Note: the PDK is modified. The flow below ran on IHP SG13G2 with a modified .lib file, in which the cells' delays, pin capacitances and power were randomly rescaled. The results are therefore not those of the original IHP SG13G2. The other PDK files (.lef, .gds, wire RC) are unchanged.

[config.mk]
export PLATFORM = ihp-sg13g2
export DESIGN_NAME = dmem_port_arbiter
export DESIGN_NICKNAME = d
export VERILOG_FILES = /design/src/rtl/dmem_port_arbiter.sv
export SDC_FILE = /design/constraint.sdc
export NUM_CORES = 1
export LEC_CHECK = 0
export ABC_AREA = 1
export BUFFER_PORTS_ARGS = -buffer_cell sg13g2_buf_2
export CORE_MARGIN = 24
export CORE_UTILIZATION = 29
export CTS_CLUSTER_SIZE = 7
export DETAILED_ROUTE_END_ITERATION = 10
export LIB_FILES = /design/modified/sg13g2_stdcell_typ_1p20V_25C.lib
export PLACE_DENSITY = 0.83
export SYNTH_ARGS = -nofsm -noshare
export SYNTH_HDL_FRONTEND = slang
export SYNTH_SLANG_ARGS = --single-unit
[constraint.sdc]
create_clock -name clk -period 1.2 [get_ports clk]
set_input_delay 0.12 -clock clk [delete_from_list [all_inputs] [get_ports clk]]
set_output_delay 0.12 -clock clk [all_outputs]
set_load 0.02 [all_outputs]
[src/rtl/dmem_port_arbiter.sv]
// Shares the single data-memory port between the load path and the committed-store drain.
// One transaction outstanding at a time; loads win unless a waiting store has been passed over too often.
module dmem_port_arbiter #(
    parameter int XLEN         = 32,
    parameter int XLEN_P       = XLEN,
    parameter int STARVE_LIMIT = 4
) (
    input  logic                  clk,
    input  logic                  rst_n,
    input  logic                  flush_i,
    input  logic                  ld_req_valid_i,
    output logic                  ld_req_ready_o,
    input  logic [31:0]           ld_addr_i,
    output logic                  ld_rvalid_o,
    output logic [XLEN_P-1:0]     ld_rdata_o,
    input  logic                  st_req_valid_i,
    output logic                  st_req_ready_o,
    input  logic [31:0]           st_addr_i,
    input  logic [XLEN_P-1:0]     st_wdata_i,
    input  logic [XLEN_P/8-1:0]   st_wstrb_i,
    output logic                  st_done_o,
    output logic                  mem_req_valid_o,
    input  logic                  mem_req_ready_i,
    output logic                  mem_we_o,
    output logic [31:0]           mem_addr_o,
    output logic [XLEN_P-1:0]     mem_wdata_o,
    output logic [XLEN_P/8-1:0]   mem_wstrb_o,
    input  logic                  mem_rvalid_i,
    input  logic [XLEN_P-1:0]     mem_rdata_i,
    output logic                  busy_o
);

    localparam int CNT_W = (STARVE_LIMIT < 1) ? 1 : $clog2(STARVE_LIMIT + 1);
    localparam logic [CNT_W-1:0] LIMIT_C = CNT_W'(STARVE_LIMIT);

    localparam logic [1:0] ST_IDLE           = 2'd0;
    localparam logic [1:0] ST_WAIT_LD        = 2'd1;
    localparam logic [1:0] ST_WAIT_ST        = 2'd2;
    localparam logic [1:0] ST_WAIT_LD_KILLED = 2'd3;

    logic [1:0]       state_q, state_d;
    logic [CNT_W-1:0] starve_cnt_q, starve_cnt_d;

    logic in_idle, ld_eff, st_eff, ld_grant, st_grant, ld_fire, st_fire;

    always_comb begin
        // Requests are also held off while reset is asserted so every valid reads 0.
        in_idle  = rst_n && (state_q == ST_IDLE);
        ld_eff   = in_idle && ld_req_valid_i && !flush_i;
        st_eff   = in_idle && st_req_valid_i;
        st_grant = st_eff && ((starve_cnt_q >= LIMIT_C) || !ld_eff);
        ld_grant = ld_eff && !st_grant;
        ld_fire  = ld_grant && mem_req_ready_i;
        st_fire  = st_grant && mem_req_ready_i;
    end

    always_comb begin
        state_d      = state_q;
        starve_cnt_d = starve_cnt_q;
        case (state_q)
            ST_IDLE: begin
                if (ld_fire) state_d = ST_WAIT_LD;
                if (st_fire) state_d = ST_WAIT_ST;
            end
            ST_WAIT_LD: begin
                if (mem_rvalid_i)  state_d = ST_IDLE;
                else if (flush_i)  state_d = ST_WAIT_LD_KILLED;
            end
            ST_WAIT_ST:        if (mem_rvalid_i) state_d = ST_IDLE;
            ST_WAIT_LD_KILLED: if (mem_rvalid_i) state_d = ST_IDLE;
            default:           state_d = ST_IDLE;
        endcase
        if (st_fire) begin
            starve_cnt_d = '0;
        end else if (ld_fire && st_req_valid_i && (starve_cnt_q < LIMIT_C)) begin
            starve_cnt_d = starve_cnt_q + 1'b1;
        end
    end

    always_ff @(posedge clk or negedge rst_n) begin
        if (!rst_n) begin
            state_q      <= ST_IDLE;
            starve_cnt_q <= '0;
        end else begin
            state_q      <= state_d;
            starve_cnt_q <= starve_cnt_d;
        end
    end

    assign ld_req_ready_o  = ld_fire;
    assign st_req_ready_o  = st_fire;
    assign mem_req_valid_o = ld_eff || st_eff;
    assign mem_we_o        = st_grant;
    assign mem_addr_o      = st_grant ? st_addr_i : (ld_grant ? ld_addr_i : 32'd0);
    assign mem_wdata_o     = st_grant ? st_wdata_i : '0;
    assign mem_wstrb_o     = st_grant ? st_wstrb_i : '0;

    assign ld_rvalid_o = (state_q == ST_WAIT_LD) && mem_rvalid_i && !flush_i;
    assign ld_rdata_o  = mem_rdata_i;
    assign st_done_o   = (state_q == ST_WAIT_ST) && mem_rvalid_i;
    assign busy_o      = (state_q != ST_IDLE);

endmodule

[ihp-sg13g2_excerpts/config.mk]
# Some lines of ihp-sg13g2/config.mk
# A value set with ?= is a default, which the design's own settings replace.
export DONT_USE_CELLS += \
sg13g2_lgcp_1 \
sg13g2_sighold \
sg13g2_slgcp_1 \
sg13g2_dfrbp_2
export CORE_MARGIN ?= 17.5
export PLACE_DENSITY ?= 0.65
export MIN_ROUTING_LAYER    ?= Metal2
export MAX_ROUTING_LAYER    ?= Metal5
[ihp-sg13g2_excerpts/tech.lef]
# Some lines of ihp-sg13g2/lef/sg13g2_tech.lef
LAYER Metal1
  TYPE ROUTING ;
  DIRECTION HORIZONTAL ;
  PITCH 0.42 ;
  WIDTH 0.16 ;
END Metal1
LAYER Metal2
  TYPE ROUTING ;
  DIRECTION VERTICAL ;
  PITCH 0.48 ;
  WIDTH 0.20 ;
END Metal2
LAYER Metal3
  TYPE ROUTING ;
  DIRECTION HORIZONTAL ;
  PITCH 0.42 ;
  WIDTH 0.20 ;
END Metal3
LAYER Metal4
  TYPE ROUTING ;
  DIRECTION VERTICAL ;
  PITCH 0.48 ;
  WIDTH 0.20 ;
END Metal4
LAYER Metal5
  TYPE ROUTING ;
  DIRECTION HORIZONTAL ;
  PITCH 0.42 ;
  WIDTH 0.20 ;
END Metal5
# Some lines of ihp-sg13g2/lef/sg13g2_stdcell.lef
SITE CoreSite
  CLASS CORE ;
  SIZE 0.48 BY 3.78 ;
END CoreSite
[ihp-sg13g2_excerpts/setRC.tcl]
# Some lines of ihp-sg13g2/setRC.tcl
# Resistance in kohm and capacitance in pF, per um of wire. Final timing uses extracted values instead.
set_layer_rc -layer Metal2 -resistance 2.53519E-03 -capacitance 1.69121E-04
set_layer_rc -layer Metal3 -resistance 1.54329E-03 -capacitance 1.82832E-04
set_layer_rc -layer Metal4 -resistance 6.31424E-04 -capacitance 1.66454E-04
set_layer_rc -layer Metal5 -resistance 6.84051E-04 -capacitance 8.57431E-05
set_wire_rc -signal -resistance 2.07259E-03 -capacitance 1.73072E-04
set_wire_rc -clock -resistance 2.48603E-03 -capacitance 1.44812E-04
[ihp-sg13g2_excerpts/modified/cells.lib]
/* Modified .lib (not the original IHP SG13G2 values) */
/* Excerpt of the modified library that the flow read. Cells: for some kinds of gate, the type with
   the most total area after synthesis (run 1). It also covers part of the worst setup path after
   synthesis (run 1). Delay tables are given for some arcs of that path, cut to the rows and columns
   near its slews and loads. The other tables are samples, cut to their first index points. Other
   cells, attributes and tables are omitted. */
/* /design/modified/sg13g2_stdcell_typ_1p20V_25C.lib (modified) */
library (sg13g2_stdcell_typ_1p20V_25C) {
  delay_model : table_lookup;
  capacitive_load_unit (1,pf);
  leakage_power_unit : "1pW";
  time_unit : "1ns";
  voltage_unit : "1V";
  nom_voltage : 1.2;
  power_lut_template (POWER_7x7ds1) {
    variable_1 : input_transition_time;
    variable_2 : total_output_net_capacitance;
  }
  lu_table_template (TIMING_DELAY_7x7ds1) {
    variable_1 : input_net_transition;
    variable_2 : total_output_net_capacitance;
  }
  cell (sg13g2_a21oi_1) {
    area : 9.072;
    cell_leakage_power : 108.753;
    pin (Y) {
      direction : "output";
      function : "!((A1*A2)+B1)";
      timing () {
        related_pin : "A1";
        timing_sense : negative_unate;
        timing_type : combinational;
        cell_rise (TIMING_DELAY_7x7ds1) {
          index_1 ("0.0186, 0.0966");
          index_2 ("0.001, 0.0234, 0.039");
          values ( \
            "0.0567613, 0.216231, 0.325171", \
            "0.0879038, 0.255506, 0.364959" \
          );
        }
      }
    }
    pin (A1) {
      direction : "input";
      capacitance : 0.00437018;
    }
    pin (A2) {
      direction : "input";
      capacitance : 0.00442176;
    }
    pin (B1) {
      direction : "input";
      capacitance : 0.00417352;
    }
  }
  cell (sg13g2_and3_2) {
    area : 12.7008;
    cell_leakage_power : 199.56;
    pin (X) {
      direction : "output";
      function : "(A*B*C)";
      timing () {
        related_pin : "A";
        timing_sense : positive_unate;
        timing_type : combinational;
        cell_rise (TIMING_DELAY_7x7ds1) {
          index_1 ("0.0966, 0.174");
          index_2 ("0.001, 0.0468, 0.078");
          values ( \
            "0.0997465, 0.160434, 0.191334", \
            "0.118421, 0.180172, 0.211164" \
          );
        }
      }
    }
    pin (A) {
      direction : "input";
      capacitance : 0.00303981;
    }
    pin (B) {
      direction : "input";
      capacitance : 0.00300351;
    }
    pin (C) {
      direction : "input";
      capacitance : 0.00300813;
    }
  }
  cell (sg13g2_buf_1) {
    area : 7.2576;
    cell_leakage_power : 65.087;
    pin (X) {
      direction : "output";
      function : "A";
    }
    pin (A) {
      direction : "input";
      capacitance : 0.00339508;
    }
  }
  cell (sg13g2_buf_2) {
    area : 9.072;
    pin (X) {
      direction : "output";
      function : "A";
      timing () {
        related_pin : "A";
        timing_sense : positive_unate;
        timing_type : combinational;
        cell_fall (TIMING_DELAY_7x7ds1) {
          index_1 ("0.0966, 0.174, 0.3294");
          index_2 ("0.001, 0.0468");
          values ( \
            "0.0739698, 0.121713", \
            "0.0920983, 0.141289", \
            "0.117674, 0.170481" \
          );
        }
      }
    }
    pin (A) {
      direction : "input";
      capacitance : 0.00392889;
    }
  }
  cell (sg13g2_dfrbpq_1) {
    area : 48.9888;
    cell_leakage_power : 551.357;
    pin (Q) {
      direction : "output";
      function : "IQ";
      timing () {
        related_pin : "CLK";
        timing_sense : non_unate;
        timing_type : rising_edge;
        cell_fall (TIMING_DELAY_7x7ds1) {
          index_1 ("0.0186, 0.0966");
          index_2 ("0.001, 0.0234, 0.039");
          values ( \
            "0.188228, 0.255124, 0.297352", \
            "0.234111, 0.301161, 0.343556" \
          );
        }
      }
    }
    pin (CLK) {
      direction : "input";
      capacitance : 0.00393295;
    }
    pin (D) {
      direction : "input";
      capacitance : 0.00201586;
    }
    pin (RESET_B) {
      direction : "input";
      capacitance : 0.00722306;
    }
    ff (IQ,IQN) {
      clear : "RESET_B'";
      clocked_on : "CLK";
      next_state : "D";
    }
  }
  cell (sg13g2_inv_1) {
    area : 5.4432;
    cell_leakage_power : 56.0728;
    pin (Y) {
      direction : "output";
      function : "!(A)";
      timing () {
        related_pin : "A";
        timing_sense : negative_unate;
        timing_type : combinational;
        cell_rise (TIMING_DELAY_7x7ds1) {
          index_1 ("0.0186, 0.0966, 0.174");
          index_2 ("0.001, 0.0234");
          values ( \
            "0.0137783, 0.0568809", \
            "0.0266884, 0.0853439", \
            "0.0331377, 0.10789" \
          );
        }
      }
    }
    pin (A) {
      direction : "input";
      capacitance : 0.00289612;
    }
  }
  cell (sg13g2_nand2_1) {
    area : 7.2576;
    cell_leakage_power : 51.1847;
    pin (Y) {
      direction : "output";
      function : "!(A*B)";
      timing () {
        related_pin : "B";
        timing_sense : negative_unate;
        timing_type : combinational;
        cell_fall (TIMING_DELAY_7x7ds1) {
          index_1 ("0.0186, 0.0966, 0.174");
          index_2 ("0.001, 0.0234");
          values ( \
            "0.0301524, 0.110231", \
            "0.0513372, 0.141952", \
            "0.0636152, 0.168869" \
          );
        }
      }
      internal_power () {
        related_pin : "B";
        rise_power (POWER_7x7ds1) {
          index_1 ("0.0186, 0.0966, 0.174");
          index_2 ("0.001, 0.0234, 0.039");
          values ( \
            "0.00356776, 0.00383761, 0.00379247", \
            "0.00328874, 0.00358863, 0.00359813", \
            "0.00350152, 0.00347584, 0.00354371" \
          );
        }
      }
    }
    pin (A) {
      direction : "input";
      capacitance : 0.00421346;
    }
    pin (B) {
      direction : "input";
      capacitance : 0.00434806;
    }
  }
  cell (sg13g2_nor2_2) {
    area : 10.8864;
    pin (Y) {
      direction : "output";
      function : "!(A+B)";
      timing () {
        related_pin : "B";
        timing_sense : negative_unate;
        timing_type : combinational;
        cell_rise (TIMING_DELAY_7x7ds1) {
          index_1 ("0.0966, 0.174");
          index_2 ("0.001, 0.0234");
          values ( \
            "0.0598385, 0.154561", \
            "0.0720894, 0.187471" \
          );
        }
      }
    }
    pin (A) {
      direction : "input";
      capacitance : 0.00632562;
    }
    pin (B) {
      direction : "input";
      capacitance : 0.00610871;
    }
  }
  cell (sg13g2_nor2b_1) {
    area : 9.072;
    cell_leakage_power : 69.0367;
    pin (Y) {
      direction : "output";
      function : "!(A+!B_N)";
      internal_power () {
        related_pin : "B_N";
        rise_power (POWER_7x7ds1) {
          index_1 ("0.0186, 0.0966, 0.174");
          index_2 ("0.001, 0.0234");
          values ( \
            "0.00445316, 0.00462386", \
            "0.00435147, 0.00456998", \
            "0.00431744, 0.00451813" \
          );
        }
      }
    }
    pin (A) {
      direction : "input";
      capacitance : 0.00318659;
    }
    pin (B_N) {
      direction : "input";
      capacitance : 0.00246986;
    }
  }
  cell (sg13g2_o21ai_1) {
    area : 9.072;
    cell_leakage_power : 78.5168;
    pin (Y) {
      direction : "output";
      function : "!((A1+A2)*B1)";
      timing () {
        related_pin : "A2";
        timing_sense : negative_unate;
        timing_type : combinational;
        cell_rise (TIMING_DELAY_7x7ds1) {
          index_1 ("0.0186, 0.0966");
          index_2 ("0.001, 0.0234");
          values ( \
            "0.0514657, 0.1904", \
            "0.0773497, 0.221753" \
          );
        }
      }
      internal_power () {
        related_pin : "B1";
        rise_power (POWER_7x7ds1) {
          index_1 ("0.0186, 0.0966");
          index_2 ("0.001, 0.0234, 0.039");
          values ( \
            "0.00182971, 0.00238457, 0.00237633", \
            "0.00166401, 0.00212956, 0.00217166" \
          );
        }
      }
    }
    pin (A1) {
      direction : "input";
      capacitance : 0.00458531;
    }
    pin (A2) {
      direction : "input";
      capacitance : 0.00454322;
    }
    pin (B1) {
      direction : "input";
      capacitance : 0.0043651;
    }
  }
  cell (sg13g2_xor2_1) {
    area : 14.5152;
    cell_leakage_power : 216.236;
    pin (X) {
      direction : "output";
      function : "(A^B)";
      timing () {
        related_pin : "A";
        timing_sense : non_unate;
        timing_type : combinational;
        cell_rise (TIMING_DELAY_7x7ds1) {
          index_1 ("0.0186, 0.0966");
          index_2 ("0.001, 0.0234");
          values ( \
            "0.0522663, 0.169694", \
            "0.0777322, 0.199153" \
          );
        }
      }
    }
    pin (A) {
      direction : "input";
      capacitance : 0.00729649;
    }
    pin (B) {
      direction : "input";
      capacitance : 0.00652222;
    }
  }
}
# results with the modified .lib
; Word level (Yosys, flattened, before mapping)
; Cells that the tools add are included.
[word_totals]
regBits = 5
latch_bits = 0
ram_bits = 0
mem_bits_ro = 0
input_bits = 139
output_inout_bits = 107
n_memories = 0
[classes]
n_addsub = 1
multipliers = 0
div_mod_pow = 0
order_cmp = 2
eq_ne = 6
n_shift = 0
mux = 12
n_bitwise = 0
n_reduce_logical = 23
[op_table]
columns = operator, n
row1 = $mux 32, 3
row2 = $logic_and 1x1->1, 13
row3 = $mux 2, 5
row4 = $mux 3, 2
row5 = $ne 3x3->1 const B, 2
row6 = $pmux 2 s3, 1
row7 = $eq 2x2->1 const B, 2
row8 = $mux 4, 1
row9 = $reduce_bool 2->1, 2
row10 = $add 3x1->3 const B, 1
row11 = $ge 3x3->1 const B, 1
row12 = $logic_not 1->1, 3
row13 = $lt 3x3->1 const B, 1
row14 = $reduce_and 3->1, 1
row15 = $eq 2x1->1 const B, 1
row16 = $logic_not 2->1, 1
row17 = $logic_or 1x1->1, 2
row18 = $ne 2x1->1 const B, 1
row19 = $reduce_or 2->1, 1

; Logic depth before layout (Yosys ltp)
; Gate-level depths: netlist (run 1).
[depth]
word_depth = 14
mapped_depth = 9
mapped_depth_nobuf = 9

; Worst setup path after synthesis (run 1)
; No wires, ideal clock.
[synth_path]
kind = register -> output
from = reg state_q[1]
to = out mem_addr_o[10]
arrival_time_ns = 0.893
t_required_ns = 1.080
setup_slack_ns = 0.187
path_stages_with_launch = 6
n_path_buf = 1
cell_sequence = dfrbpq_1 -> nor2_2 -> and3_2 -> nand2_1 -> buf_2 -> o21ai_1
[synth_between]
elab_chain_len = 11
elab_cells_between_ends = 12
classes_between = 2 x mux / 10 x reduce/logical
[synth_rtl]
columns = item, line_no
row1 = from (decl), 41  ; logic [1:0] state_q, state_d;
row2 = from (signal assigned), 85  ; state_q <= state_d;
row3 = $logic_not 2->1 (*), 48  ; in_idle = rst_n && (state_q == ST_IDLE);
row4 = $logic_and 1x1->1 (*), 48
row5 = $logic_and 1x1->1 (2 in series), 49  ; ld_eff = in_idle && ld_req_valid_i && !flush_i;
row6 = $logic_not 1->1, 51  ; st_grant = st_eff && ((starve_cnt_q >= LIMIT_C) || !ld_eff);
row7 = $logic_or 1x1->1, 51
row8 = $logic_and 1x1->1, 51
row9 = $logic_not 1->1, 52  ; ld_grant = ld_eff && !st_grant;
row10 = $logic_and 1x1->1, 52
row11 = $mux 32, 94  ; assign mem_addr_o = st_grant ? st_addr_i : (ld_grant ? ld_addr_i : 32'd0);
row12 = $mux 32 (*), 94
row13 = to (decl), 25  ; output logic [31:0] mem_addr_o,
; Every way passes the cells marked *; elsewhere a longest branch is shown, timed or not.

; Final worst setup path (run 1)
[layout_path]
from = reg state_q[1]
to = out mem_addr_o[25]
; Same word-level chain as after synthesis.

; The excerpt's cells in the synthesized netlist (run 1)
[synth_cell_usage]
columns = lib_cell, n, area_um2
row1 = nand2_1, 45, 326.6
row2 = nor2b_1, 36, 326.6
row3 = o21ai_1, 32, 290.3
row4 = buf_1, 35, 254.0
row5 = dfrbpq_1, 5, 244.9
row6 = inv_1, 40, 217.7
row7 = buf_2, 8, 72.6
row8 = and3_2, 2, 25.4
row9 = xor2_1, 1, 14.5
row10 = nor2_2, 1, 10.9
row11 = a21oi_1, 1, 9.1
row12 = types not in the excerpt (11), 23, 223.2
row13 = total, 229, 2015.8

; Worst setup path after synthesis (run 1), arc by arc
; No wires, ideal clock.
[synth_launch]
kind = register -> output
launch_clk_at_ns = 0.0000
[synth_path_arcs]
columns = lib_cell, pins, edges, in_slew_ns, load_pF, cell_delay_ns
row1 = dfrbpq_1, CLK->Q, rise->fall, 0.0000, 0.0246, 0.2472
row2 = nor2_2, B->Y, fall->rise, 0.1002, 0.0136, 0.1142
row3 = and3_2, A->X, rise->rise, 0.0986, 0.0154, 0.1193
row4 = nand2_1, B->Y, rise->fall, 0.0398, 0.0202, 0.1069
row5 = buf_2, A->X, fall->fall, 0.1076, 0.0429, 0.1204
row6 = o21ai_1, A2->Y, fall->rise, 0.0588, 0.0200, 0.1850
[synth_capture]
arrival_time_ns = 0.8931
t_required_ns = 1.0800
setup_slack_ns = 0.1869

# results with the modified .lib
==> impl_results.rst, run 1 <==
.. list-table::
   :header-rows: 1

   * - Metric
     - Value
   * - Warning count from the yosys run
     - 1
   * - Arrival time at the worst endpoint
     - about 1.1 ns
   * - Clock skew
     - ~0.0036 ns
   * - Worst IR Drop VDD
     - between 0.007 and 0.008 V
   * - CTS tree
     - done
   * - Cell-by-cell trace of the critical path
     - buf_4 > nor2_2 > and3_2 > nand2_2 > buf_8 > buf_2 > o21ai_1 > buf_2
   * - Proportion of synthesized chip area in sequential cells
     - 0.1215
   * - # H-tree levels
     - 1
   * - Leakage Power
     - approximately 0.15 µW
   * - Register Area
     - between 200 and 250 µm²
   * - Area growth, synth to finish
     - 88.93%
   * - Top layer in use
     - Metal4
   * - Cell Rows
     - 21
   * - All-layer global routing usage
     - 0.07472
   * - Post-Synthesis Net Count
     - 368
   * - Placement-stage cell area
     - 3498 µm²
   * - Source-to-sink clock delay at the later pin of the worst-skew pair
     - about 0.13 ns
   * - Maximum buffer depth of the clock tree
     - 2
   * - Pwr dens
     - ~560 nW/µm²
   * - Clock transition time at the flip-flop clock pins of the worst setup and hold paths
     - around 0.030 ns
   * - Worst Max-Slew Pin Slew
     - ~0.17 ns
   * - Mapped Area
     - around 2000 µm²
   * - Internal power consumption
     - 1404 µW
   * - Placeable Area
     - around 6600 µm²
   * - Number of max-slew violations in the final report
     - 0
   * - Number of nets with antenna violations after detailed routing
     - 0
   * - Sinks on Clock Net
     - 5
   * - Crit path max-delay family
     - buffers and inverters
   * - Maximum number of pins on one net before global-route repair
     - 9
   * - Avg Cell Area, Syn
     - between 8 and 9 µm²
   * - Worst slew margin relative to its limit
     - 0.9306
   * - Count of routing violations after the opening detailed-route iteration
     - 58
   * - Power share of the clock group
     - 0.097
   * - CP bufs+invs
     - 4
   * - WL per Instance
     - about 26 µm
   * - Number of antenna repair diodes
     - 0
   * - Critical path type
     - reg2out
   * - Io pins
     - between 200 and 250
   * - RSZ-0062 raised after global routing
     - yes
   * - Most frequent cell on the critical path
     - sg13g2_buf_2
   * - Routed length on Metal4
     - between 80 and 90 µm
   * - Multi-input gate area in the final layout
     - 1216 µm²
   * - Max-fanout violation count
     - 0
   * - Setup TNS after final layout
     - 0 ns
   * - Final design instance area without fill
     - 3808 µm²
   * - Metal3 routed wirelength
     - between 5 and 6 mm
   * - Worst hold path class
     - in2reg
   * - Wire length on Metal2
     - 4.923 mm
   * - Initial antenna violation count
     - 0
   * - Share of cells above drive strength 1
     - 0.5222
   * - Cell with the largest stage delay on the worst path
     - sg13g2_dfrbpq_2
   * - Setup crit start kind
     - register
   * - Number of nets at the end of the flow
     - between 500 and 600
   * - Post-route worst setup slack
     - ~0.024 ns
   * - Post-layout min period
     - approximately 1.2 ns
   * - Proportion of power drawn by combinational gates
     - 0.607
   * - Number of register bits inferred by synthesis
     - 5
   * - Final setup vio count
     - 0
   * - Library cells used by synthesis
     - 22
   * - Die ar.
     - 17,260 µm²
   * - Clk Tree Root Cell
     - sg13g2_buf_4
   * - Net switching power of the design
     - 747.5 µW
   * - Global-route wire length before repair
     - ~14 mm
   * - TritonCTS Buffers
     - 3
   * - Leading cell types in the layout, fill and taps excluded
     - sg13g2_buf_2, sg13g2_nand2_1, sg13g2_inv_1, sg13g2_nor2b_1, sg13g2_o21ai_1
   * - Die boundary width
     - 131.4 µm
   * - Via count of the first global-routing pass
     - 1,776
   * - Critical Path Max Stage Delay
     - roughly 0.25 ns
   * - Final wirelength
     - 10.53 mm
   * - Net switching fraction of the power
     - 0.3475
   * - Die boundary height
     - between 100 and 150 µm
   * - Gpl congestion
     - between 0.6 and 0.7
   * - Reported max-cap violation count
     - 0
   * - Commonest non-fill, non-tap cell in the layout
     - sg13g2_buf_2
   * - Worst EP required
     - between 1 and 1.5 ns
   * - Initial core utilization
     - 0.3058
   * - Worst-path fanout max
     - 6
   * - DRC violation count after routing
     - 0
   * - Number of filler cells placed in the layout
     - ~420
   * - Drt via density
     - roughly 4.5
   * - Taps Inserted
     - 0
   * - Half-perimeter wire length after detailed placement
     - just over 9 mm
   * - Achievable Freq
     - 850.5 MHz
   * - Total global routing overflow
     - 0
   * - Final hold violation count
     - 0
   * - Post-Place Worst Slack
     - about 0.066 ns
   * - Period utilisation layout
     - 0.9798
   * - Number of vias after detailed routing
     - 1,834
   * - Number of detailed-routing iterations run before antenna repair
     - 4
   * - Relative contribution of sequential cells to total power
     - 0.296
   * - # port buffers
     - roughly 180
   * - Nature of the critical path endpoint
     - primary output
   * - Post-Synthesis Cells
     - ~230
   * - Hold buffer count at CTS
     - 0
   * - Status
     - finished, final reports clean
==> cell type report <==
class                      count  share of cell area
inverter                      42             0.06289
clock buffer                   4             0.01382
multi-input combinational    139              0.3192
timing repair buffer         216              0.5388
sequential                     5             0.06527
==> layer usage <==
metal,global-route usage,vias to the layer above
Metal5,0,-
Metal4,0.001585,0
Metal3,0.1386,31
Metal2,0.1606,786
Metal1,-,1017
==> cells in the mapped netlist <==
cell / number / area (µm²)
sg13g2_nand2_1: 45 / 326.6
sg13g2_inv_1: 40 / 217.7
sg13g2_nor2b_1: 36 / 326.6
sg13g2_buf_1: 35 / 254.0
sg13g2_o21ai_1: 32 / 290.3
sg13g2_nand3_1: 10 / 90.72
sg13g2_buf_2: 8 / 72.58
sg13g2_dfrbpq_1: 5 / 244.9
sg13g2_nand2_2: 3 / 32.66
sg13g2_and2_1: 2 / 18.14
sg13g2_and3_2: 2 / 25.40
sg13g2_a21oi_1: 1 / 9.072
sg13g2_and4_2: 1 / 16.33
sg13g2_inv_2: 1 / 7.258
sg13g2_inv_4: 1 / 10.89
sg13g2_nand2b_1: 1 / 9.072
sg13g2_nand4_1: 1 / 10.89
sg13g2_nor2_1: 1 / 7.258
sg13g2_nor2_2: 1 / 10.89
sg13g2_nor3_1: 1 / 9.072
sg13g2_nor4_1: 1 / 10.89
sg13g2_xor2_1: 1 / 14.52
==> power by group through the flow <==
stage                     Clock (µW)  Sequential [µW]  Combinational, µW
after floorplan                    0              633                680
after global placement             0              633               1130
after detailed placement           0              636               1150
after CTS                        210              638               1170
after global routing             221              640               1390
final                            208              638               1310
==> cell families (layout without fill, tap and decap cells) <==
kind of cell | count (synthesis) | after routing | synth area share
and+or+nand+nor | 105 | 105 | 0.4437
buffers and inverters | 85 | 262 | 0.2790
AOI/OAI and AO/OA | 33 | 33 | 0.1485
DFF | 5 | 5 | 0.1215
xor gates and xnor gates | 1 | 1 | 0.007201
==> final timing paths <==
check,start,depth (start not counted),endpoint,slack [ns]
setup / recovery,state_q[1],8,mem_addr_o[25],0.02
max in group asynchronous,rst_n,2,starve_cnt_q[1],0.81
min in group asynchronous,rst_n,2,state_q[1],0.36
hold / removal,st_req_valid_i,3,starve_cnt_q[1],0.19
hold reg to reg,starve_cnt_q[2],2,starve_cnt_q[2],0.38
setup reg to reg,state_q[1],8,starve_cnt_q[0],0.15
==> through the flow <==
stage	power (µW)	hold WS, ns	cells	util
finish	2151	0.1932	406	0.5778
floorplan	1314	0.2315	229	-
global route	2254	0.1917	406	0.5778
global placement	1766	0.2401	389	0.5307
CTS	2016	0.1838	395	0.5428
detailed placement	1787	0.2401	389	0.5307
==> state kept, by name, indices dropped and copies added (netlist names) <==
name	flops
starve_cnt_q	3
state_q	2
==> worst reg2reg max path: cells and delay by family (launching register included) <==
kind | cells | stage delay (ns)
DFF | 1 | 0.25
buffers and inverters | 2 | 0.14
and+or+nand+nor | 6 | 0.53
==> repair_timing <==
action	CTS	global route
endpoints found under the setup margin	50	57
pin swaps	0	7
resized for setup	6	20
setup buffers	2	11
Power figures use the tool's default switching activity.
==> run 2: changes to the inputs <==
Settings changed: BUFFER_PORTS_ARGS -buffer_cell sg13g2_buf_2 to not set, CORE_UTILIZATION 29 to 30, DONT_BUFFER_PORTS set to 1, PLACE_DENSITY 0.83 to not set.
# results with the modified .lib
==> impl_results.rst, run 2 (synthesis gave the netlist of run 1 again) <==
.. list-table::
   :header-rows: 1

   * - Metric
     - Value
   * - Worst EP required
     - 1.08 ns (about the same)
   * - Placeable Area
     - 6477 µm² (was 6592 µm²)
   * - Drt via density
     - 5.243 (was 4.517)
   * - WL per Instance
     - 32.95 µm (was 25.95 µm)
   * - Worst IR Drop VDD
     - 0.005628 V (was 0.007271 V)
   * - Critical path type
     - reg2out (unchanged)
   * - Die boundary height
     - 130.0 µm (was 131.4 µm)
   * - Critical Path Max Stage Delay
     - 0.26 ns (was 0.25 ns)
   * - Final wirelength
     - 9.226 mm (was 10.53 mm)
   * - Maximum number of pins on one net before global-route repair
     - 9 (unchanged)
   * - Post-Route Hold Slack
     - 0.1065 ns (was 0.1932 ns)
   * - Number of flip-flops in the largest register
     - 3 (unchanged)
   * - Internal power consumption
     - 1184 µW (was 1404 µW)
   * - Post-Place Worst Slack
     - 0.05800 ns (was 0.06577 ns)
   * - FF-to-FF path depth
     - 8 (unchanged)
   * - Clock transition time at the flip-flop clock pins of the worst setup and hold paths
     - 0.03 ns (about the same)
   * - Cell with the largest stage delay on the worst path
     - sg13g2_dfrbpq_2 (unchanged)
   * - Global-route wire length before repair
     - 12.30 mm (was 13.96 mm)
   * - Total global routing overflow
     - 0 (unchanged)
   * - Number of nets with antenna violations after detailed routing
     - 0 (unchanged)
   * - Commonest non-fill, non-tap cell in the layout
     - sg13g2_buf_2 (unchanged)
   * - Register name with the most flops
     - starve_cnt_q (unchanged)
   * - # port buffers
     - 0 (was 181)
   * - Cell Rows
     - 21 (unchanged)
   * - Leading registers by flop count
     - starve_cnt_q (3), state_q (2) (unchanged)
   * - Share of cells above drive strength 1
     - 0.3179 (was 0.5222)
   * - Die ar.
     - 16,890 µm² (was 17,260 µm²)
   * - Clock skew
     - 0.003978 ns (was 0.003559 ns)
   * - Arrival time at the worst endpoint
     - 1.04 ns (was 1.06 ns)
   * - CP bufs+invs
     - 5 (was 4)
   * - Number of max-slew violations in the final report
     - 0 (unchanged)
   * - Post-layout min period
     - 1.163 ns (was 1.176 ns)
   * - Maximum buffer depth of the clock tree
     - 2 (unchanged)
   * - Leakage Power
     - 0.1972 µW (was 0.1507 µW)
   * - Half-perimeter wire length after detailed placement
     - 8.305 mm (was 9.284 mm)
   * - Period utilisation layout
     - 0.9695 (was 0.9798)
   * - Achievable Freq
     - 859.6 MHz (was 850.5 MHz)
   * - Startpoint of the most critical setup path
     - state_q[1] (unchanged)
   * - Count of routing violations after the opening detailed-route iteration
     - 103 (was 58)
   * - # H-tree levels
     - 1 (unchanged)
   * - Taps Inserted
     - 0 (unchanged)
   * - Max-fanout violation count
     - 0 (unchanged)
   * - Non-Filler Instances
     - 280 (was 406)
   * - Relative contribution of sequential cells to total power
     - 0.350 (was 0.296)
   * - Post-route worst setup slack
     - 0.03662 ns (was 0.02419 ns)
   * - Net switching fraction of the power
     - 0.3623 (was 0.3475)
   * - Initial antenna violation count
     - 0 (unchanged)
   * - Reported max-cap violation count
     - 0 (unchanged)
   * - Source-to-sink clock delay at the later pin of the worst-skew pair
     - 0.13 ns (about the same)
   * - TritonCTS Buffers
     - 3 (unchanged)
   * - Reg2reg end
     - starve_cnt_q[1] (was starve_cnt_q[0])
   * - Setup crit start kind
     - register (unchanged)
   * - DRC violation count after routing
     - 0 (unchanged)
   * - Status
     - finished, final reports clean (unchanged)
   * - Most frequent cell on the critical path
     - sg13g2_buf_4 (was sg13g2_buf_2)
   * - Worst Max-Slew Pin Slew
     - 0.3709 ns (was 0.1740 ns)
   * - Net switching power of the design
     - 673.1 µW (was 747.5 µW)
   * - Clk Tree Root Cell
     - sg13g2_buf_4 (unchanged)
   * - Pwr dens
     - 716.0 nW/µm² (was 564.8 nW/µm²)
   * - Area growth, synth to finish
     - 28.71% (was 88.93%)
   * - Number of vias after detailed routing
     - 1,468 (was 1,834)
   * - Leading cell types in the layout, fill and taps excluded
     - sg13g2_buf_2, sg13g2_nand2_1, sg13g2_inv_1, sg13g2_o21ai_1, sg13g2_nor2b_1 (was sg13g2_buf_2, sg13g2_nand2_1, sg13g2_inv_1, sg13g2_nor2b_1, sg13g2_o21ai_1)
   * - Setup TNS after final layout
     - 0 ns (unchanged)
   * - Initial core utilization
     - 0.3112 (was 0.3058)
   * - CTS tree
     - done (unchanged)
   * - Die boundary width
     - 130.0 µm (was 131.4 µm)
   * - Io pins
     - 246 (unchanged)
   * - Number of filler cells placed in the layout
     - 451 (was 416)
   * - Sinks on Clock Net
     - 5 (unchanged)
   * - Start of the worst register-to-register path
     - state_q[1] (unchanged)
   * - Proportion of power drawn by combinational gates
     - 0.537 (was 0.607)
   * - Crit path max-delay family
     - buffers and inverters (unchanged)
   * - Hold buffer count at CTS
     - 0 (unchanged)
   * - Worst-path fanout max
     - 8 (was 6)
   * - Final hold violation count
     - 0 (unchanged)
   * - Number of detailed-routing iterations run before antenna repair
     - 4 (unchanged)
   * - Final setup vio count
     - 0 (unchanged)
   * - Via count of the first global-routing pass
     - 1,513 (was 1,776)
   * - Number of antenna repair diodes
     - 0 (unchanged)
   * - All-layer global routing usage
     - 0.06736 (was 0.07472)
   * - Gpl congestion
     - 0.5995 (was 0.6297)
   * - Placed instance count
     - 273 (was 389)
   * - Worst slew margin relative to its limit
     - 0.8521 (was 0.9306)
   * - Worst hold path class
     - in2async (was in2reg)
   * - Nature of the critical path endpoint
     - primary output (unchanged)
   * - Number of nets at the end of the flow
     - 420 (was 546)
   * - Power share of the clock group
     - 0.113 (was 0.097)
   * - Cell-by-cell trace of the critical path
     - inv_4 > and4_2 > nand2_2 > buf_4 > buf_4 > buf_4 > nor2b_1 > buf_2 (was buf_4 > nor2_2 > and3_2 > nand2_2 > buf_8 > buf_2 > o21ai_1 > buf_2)
   * - RSZ-0062 raised after global routing
     - yes (unchanged)
   * - Worst setup slack for register-to-register paths
     - 0.20 ns (was 0.15 ns)
run 2: changes by cell type in the layout (fill, tap and decap cells not counted), sizes merged:
cell | before | now
buf | 220 | 94
run 2: worst max-delay path by stage:
stage,to,cells after the start
6_report,mem_wdata_o[29],8
2_1_floorplan,mem_addr_o[10],5
3_3_place_gp,mem_addr_o[8],7
4_1_cts,mem_addr_o[8],7
5_1_grt,mem_wdata_o[29],8
3_5_place_dp,mem_addr_o[28],7
run 2: area by class of cell:
type                       count  area [µm²]  area share
multi-input combinational    139        1245      0.4797
timing repair buffer          90       812.9      0.3133
inverter                      42       235.9     0.09091
sequential                     5       248.6     0.09580
clock buffer                   4       52.62     0.02028
run 2: what timing repair did:
action / in CTS / in global routing
endpoints found under the setup margin: 46 / 48
hold endpoints to repair: 0 / 0
setup buffers: 1 / 2
pin swaps: 1 / 7
gates resized for setup: 7 / 39
run 2: power by group through the flow:
stage / combinational [µW] / sequential [µW] / clock, µW
after detailed placement: 914 / 644 / 0
final: 998 / 651 / 209
after CTS: 931 / 650 / 214
after global placement: 898 / 639 / 0
after global routing: 1070 / 656 / 219
after floorplan: 680 / 633 / 0
run 2: metrics by stage:
stage | instance area, µm² | total power [µW] | util
6_report | 2595 | 1858 | 0.4006
5_1_grt | 2595 | 1948 | 0.4006
4_1_cts | 2469 | 1795 | 0.3812
3_5_place_dp | 2397 | 1557 | 0.3700
3_3_place_gp | 2397 | 1537 | 0.3700
2_1_floorplan | 2016 | 1314 | -
run 2: layer usage:
layer / vias to the layer above / global-route usage / wire length (µm)
Metal1: 764 / - / -
Metal2: 667 / 0.1550 / 4652
Metal3: 35 / 0.1168 / 4409
Metal4: 2 / 0.001864 / 150
Metal5: - / 0 / 14
==> run 3: changes to the inputs <==
Settings changed: ABC_AREA 1 to 0.
# results with the modified .lib
==> impl_results.rst, run 3 <==
.. list-table::
   :header-rows: 1

   * - Metric
     - Value
   * - Cell Rows
     - 20 (was 21)
   * - Worst Max-Slew Pin Slew
     - 0.1570 ns (was 0.3709 ns)
   * - Arrival time at the worst endpoint
     - 1.03 ns (was 1.04 ns)
   * - Initial antenna violation count
     - 0 (unchanged)
   * - Final hold violation count
     - 0 (unchanged)
   * - Clock skew
     - 0.001454 ns (was 0.003978 ns)
   * - WL per Instance
     - 40.78 µm (was 32.95 µm)
   * - Number of filler cells placed in the layout
     - 414 (was 451)
   * - Net switching fraction of the power
     - 0.3005 (was 0.3623)
   * - Leading cell types in the layout, fill and taps excluded
     - sg13g2_buf_2, sg13g2_and2_1, sg13g2_a22oi_1, sg13g2_nor2_1, sg13g2_buf_1 (was sg13g2_buf_2, sg13g2_nand2_1, sg13g2_inv_1, sg13g2_o21ai_1, sg13g2_nor2b_1)
   * - Commonest non-fill, non-tap cell in the layout
     - sg13g2_buf_2 (unchanged)
   * - Post-layout min period
     - 1.146 ns (was 1.163 ns)
   * - Max-fanout violation count
     - 0 (unchanged)
   * - Non-Filler Instances
     - 208 (was 280)
   * - # H-tree levels
     - 1 (unchanged)
   * - Placed instance count
     - 200 (was 273)
   * - FF-to-FF path depth
     - 6 (was 8)
   * - Number of antenna repair diodes
     - 0 (unchanged)
   * - Die boundary width
     - 126.8 µm (was 130.0 µm)
   * - Origin of the worst min-delay path
     - mem_rvalid_i
   * - Avg Cell Area, Syn
     - 10.01 µm² (was 8.803 µm²)
   * - Final setup vio count
     - 0 (unchanged)
   * - All-layer global routing usage
     - 0.06610 (was 0.06736)
   * - Metal3 routed wirelength
     - 4.332 mm (was 4.409 mm)
   * - Startpoint of the most critical setup path
     - state_q[0] (was state_q[1])
   * - Number of vias after detailed routing
     - 1,265 (was 1,468)
   * - Maximum buffer depth of the clock tree
     - 2 (unchanged)
   * - Clock transition time at the flip-flop clock pins of the worst setup and hold paths
     - 0.03 ns (about the same)
   * - Number of max-slew violations in the final report
     - 0 (unchanged)
   * - Post-Place Worst Slack
     - 0.07548 ns (was 0.05800 ns)
   * - Via count of the first global-routing pass
     - 1,254 (was 1,513)
   * - Warning count from the yosys run
     - 1 (unchanged)
   * - Taps Inserted
     - 0 (unchanged)
   * - Maximum number of pins on one net before global-route repair
     - 9 (unchanged)
   * - Clk Tree Root Cell
     - sg13g2_buf_4 (unchanged)
   * - Net switching power of the design
     - 346.6 µW (was 673.1 µW)
   * - RSZ-0062 raised after global routing
     - yes (unchanged)
   * - DRC violation count after routing
     - 0 (unchanged)
   * - Final wirelength
     - 8.482 mm (was 9.226 mm)
   * - Final core occ
     - 0.3564 (was 0.4006)
   * - # port buffers
     - 0 (unchanged)
   * - TritonCTS Buffers
     - 3 (unchanged)
   * - Die boundary height
     - 126.8 µm (was 130.0 µm)
   * - Mapped Area
     - 1862 µm² (was 2016 µm²)
   * - Total global routing overflow
     - 0 (unchanged)
   * - Achievable Freq
     - 872.8 MHz (was 859.6 MHz)
   * - Area growth, synth to finish
     - 13.94% (was 28.71%)
   * - Placeable Area
     - 5951 µm² (was 6477 µm²)
   * - Worst hold path class
     - in2reg (was in2async)
   * - Routed length on Metal4
     - 106 µm (was 150 µm)
   * - Worst-path fanout max
     - 8 (unchanged)
   * - Proportion of netlist area held by the largest area contributor
     - 0.1866 (was 0.1620)
   * - Leading registers by flop count
     - starve_cnt_q (3), state_q (2) (unchanged)
   * - Dominant register cell in the synthesized netlist
     - sg13g2_dfrbpq_1 (unchanged)
   * - Number of nets at the end of the flow
     - 348 (was 420)
   * - Sinks on Clock Net
     - 5 (unchanged)
   * - Post-route worst setup slack
     - 0.05431 ns (was 0.03662 ns)
   * - Reported max-cap violation count
     - 0 (unchanged)
   * - Critical path type
     - reg2out (unchanged)
   * - Period utilisation layout
     - 0.9547 (was 0.9695)
   * - Drt via density
     - 6.082 (was 5.243)
   * - Final design instance area without fill
     - 2121 µm² (was 2595 µm²)
   * - Setup TNS after final layout
     - 0 ns (unchanged)
   * - CTS tree
     - done (unchanged)
   * - Register Area
     - 248.6 µm² (unchanged)
   * - Worst IR Drop VDD
     - 0.003380 V (was 0.005628 V)
   * - Internal power consumption
     - 806.5 µW (was 1184 µW)
   * - Start of the worst register-to-register path
     - state_q[0] (was state_q[1])
   * - Gpl congestion
     - 0.6673 (was 0.5995)
   * - Register name with the most flops
     - starve_cnt_q (unchanged)
   * - Share of cells above drive strength 1
     - 0.3029 (was 0.3179)
   * - Proportion of power drawn by combinational gates
     - 0.399 (was 0.537)
   * - Number of detailed-routing iterations run before antenna repair
     - 4 (unchanged)
   * - Io pins
     - 246 (unchanged)
   * - Number of nets with antenna violations after detailed routing
     - 0 (unchanged)
   * - Die ar.
     - 16,070 µm² (was 16,890 µm²)
   * - Ranking of synthesized cells by instance count
     - sg13g2_and2_1, sg13g2_buf_1, sg13g2_nor2_1 (was sg13g2_nand2_1, sg13g2_inv_1, sg13g2_nor2b_1)
   * - Status
     - finished, final reports clean (unchanged)
   * - Worst slew margin relative to its limit
     - 0.9374 (was 0.8521)
   * - Initial core utilization
     - 0.3128 (was 0.3112)
   * - Hold path depth
     - 1
   * - Count of routing violations after the opening detailed-route iteration
     - 58 (was 103)
   * - Global-route wire length before repair
     - 11.20 mm (was 12.30 mm)
   * - Pwr dens
     - 543.7 nW/µm² (was 716.0 nW/µm²)
   * - Leakage Power
     - 0.1964 µW (was 0.1972 µW)
   * - Source-to-sink clock delay at the later pin of the worst-skew pair
     - 0.12 ns (was 0.13 ns)
   * - Post-Synthesis Net Count
     - 325 (was 368)
   * - Half-perimeter wire length after detailed placement
     - 7.803 mm (was 8.305 mm)
   * - Wire length on Metal2
     - 4.044 mm (was 4.652 mm)
   * - Power share of the clock group
     - 0.181 (was 0.113)
   * - Number of flip-flops in the largest register
     - 3 (unchanged)
   * - Proportion of synthesized chip area in sequential cells
     - 0.1317 (was 0.1215)
   * - Cell types with the largest area share after synthesis
     - sg13g2_a22oi_1, sg13g2_and2_1, sg13g2_buf_1 (was sg13g2_nand2_1, sg13g2_nor2b_1, sg13g2_o21ai_1)
   * - Number of register bits inferred by synthesis
     - 5 (unchanged)
   * - Multi-input gate area in the final layout
     - 1208 µm² (was 1245 µm²)
   * - Library cells used by synthesis
     - 23 (was 22)
   * - Setup crit start kind
     - register (unchanged)
   * - Worst EP required
     - 1.08 ns (about the same)
   * - Placement-stage cell area
     - 1963 µm² (was 2397 µm²)
   * - Post-Synthesis Cells
     - 186 (was 229)
   * - Library cell with the largest summed area after synthesis
     - sg13g2_a22oi_1 (was sg13g2_nand2_1)
   * - Nature of the critical path endpoint
     - primary output (unchanged)
   * - Relative contribution of sequential cells to total power
     - 0.420 (was 0.350)
run 3: cell types whose count changed after synthesis, moves of 25 or more:
cell	before	now
sg13g2_nand2_1	45	5
sg13g2_and2_1	2	37
sg13g2_inv_1	40	6
sg13g2_nor2b_1	36	2
sg13g2_nor2_1	1	34
sg13g2_a22oi_1	0	32
sg13g2_o21ai_1	32	7
run 3: cells by family (layout without fill, tap and decap cells):
family	Yosys count	after routing	synth area share
buf+inv	51	73	0.2272
compound gates	42	42	0.2412
flops	5	5	0.1317
simple gates	88	88	0.3999
run 3: power groups by stage:
| stage | sequential (µW) | combinational, µW | clock [µW] |
|---|---|---|---|
| floorplan | 483 | 371 | 0 |
| global placement | 484 | 420 | 0 |
| detailed placement | 485 | 425 | 0 |
| CTS | 481 | 438 | 211 |
| global route | 486 | 495 | 216 |
| finish | 485 | 460 | 208 |
run 3: final timing paths:
| check | end | slack, ns |
|---|---|---|
| worst max-delay path | mem_addr_o[11] | 0.05 |
| worst min-delay path | state_q[1] | 0.08 |
| worst max register to register | starve_cnt_q[0] | 0.13 |
| worst min register to register | starve_cnt_q[1] | 0.36 |
| max in group asynchronous | state_q[0] | 1.06 |
| min in group asynchronous | starve_cnt_q[0] | 0.11 |
run 3: area by class of cell:
class                   count  share of cell area
multi-input cells         130              0.5697
repair buffers             63              0.2729
flip-flops and latches      5              0.1172
inverters                   6             0.01540
clock buffers               4             0.02481
run 3: what timing repair did:
item / 4_1_cts / 5_1_grt
hold buffers: 0 / 0
pin swaps: 1 / 5
endpoints found under the setup margin: 51 / 58
gates cloned: 0 / 0
setup buffers: 1 / 3
gates resized for setup: 8 / 18
run 3: metal layers:
metal | track usage | vias to the layer above | share of wire
Metal1 | - | 638 | -
Metal2 | 0.1498 | 606 | 0.48
Metal3 | 0.1169 | 21 | 0.51
Metal4 | 0.001175 | 0 | 0.012
Metal5 | 0 | - | 0
run 3: critical path, stage by stage (launching register included):
cell             delay [ns]
sg13g2_dfrbpq_2        0.24
sg13g2_nor2_2          0.11
sg13g2_nand2_2         0.07
sg13g2_buf_2           0.09
sg13g2_buf_2           0.09
sg13g2_buf_2           0.10
sg13g2_nor2_1          0.10
sg13g2_buf_2           0.10
run 3: through the flow:
stage / power (µW) / hold slack [ns]
floorplan: 854.2 / 0.2084
global route: 1197 / 0.08093
CTS: 1131 / 0.08192
global placement: 904.4 / 0.2119
finish: 1153 / 0.08493
detailed placement: 910.2 / 0.2155
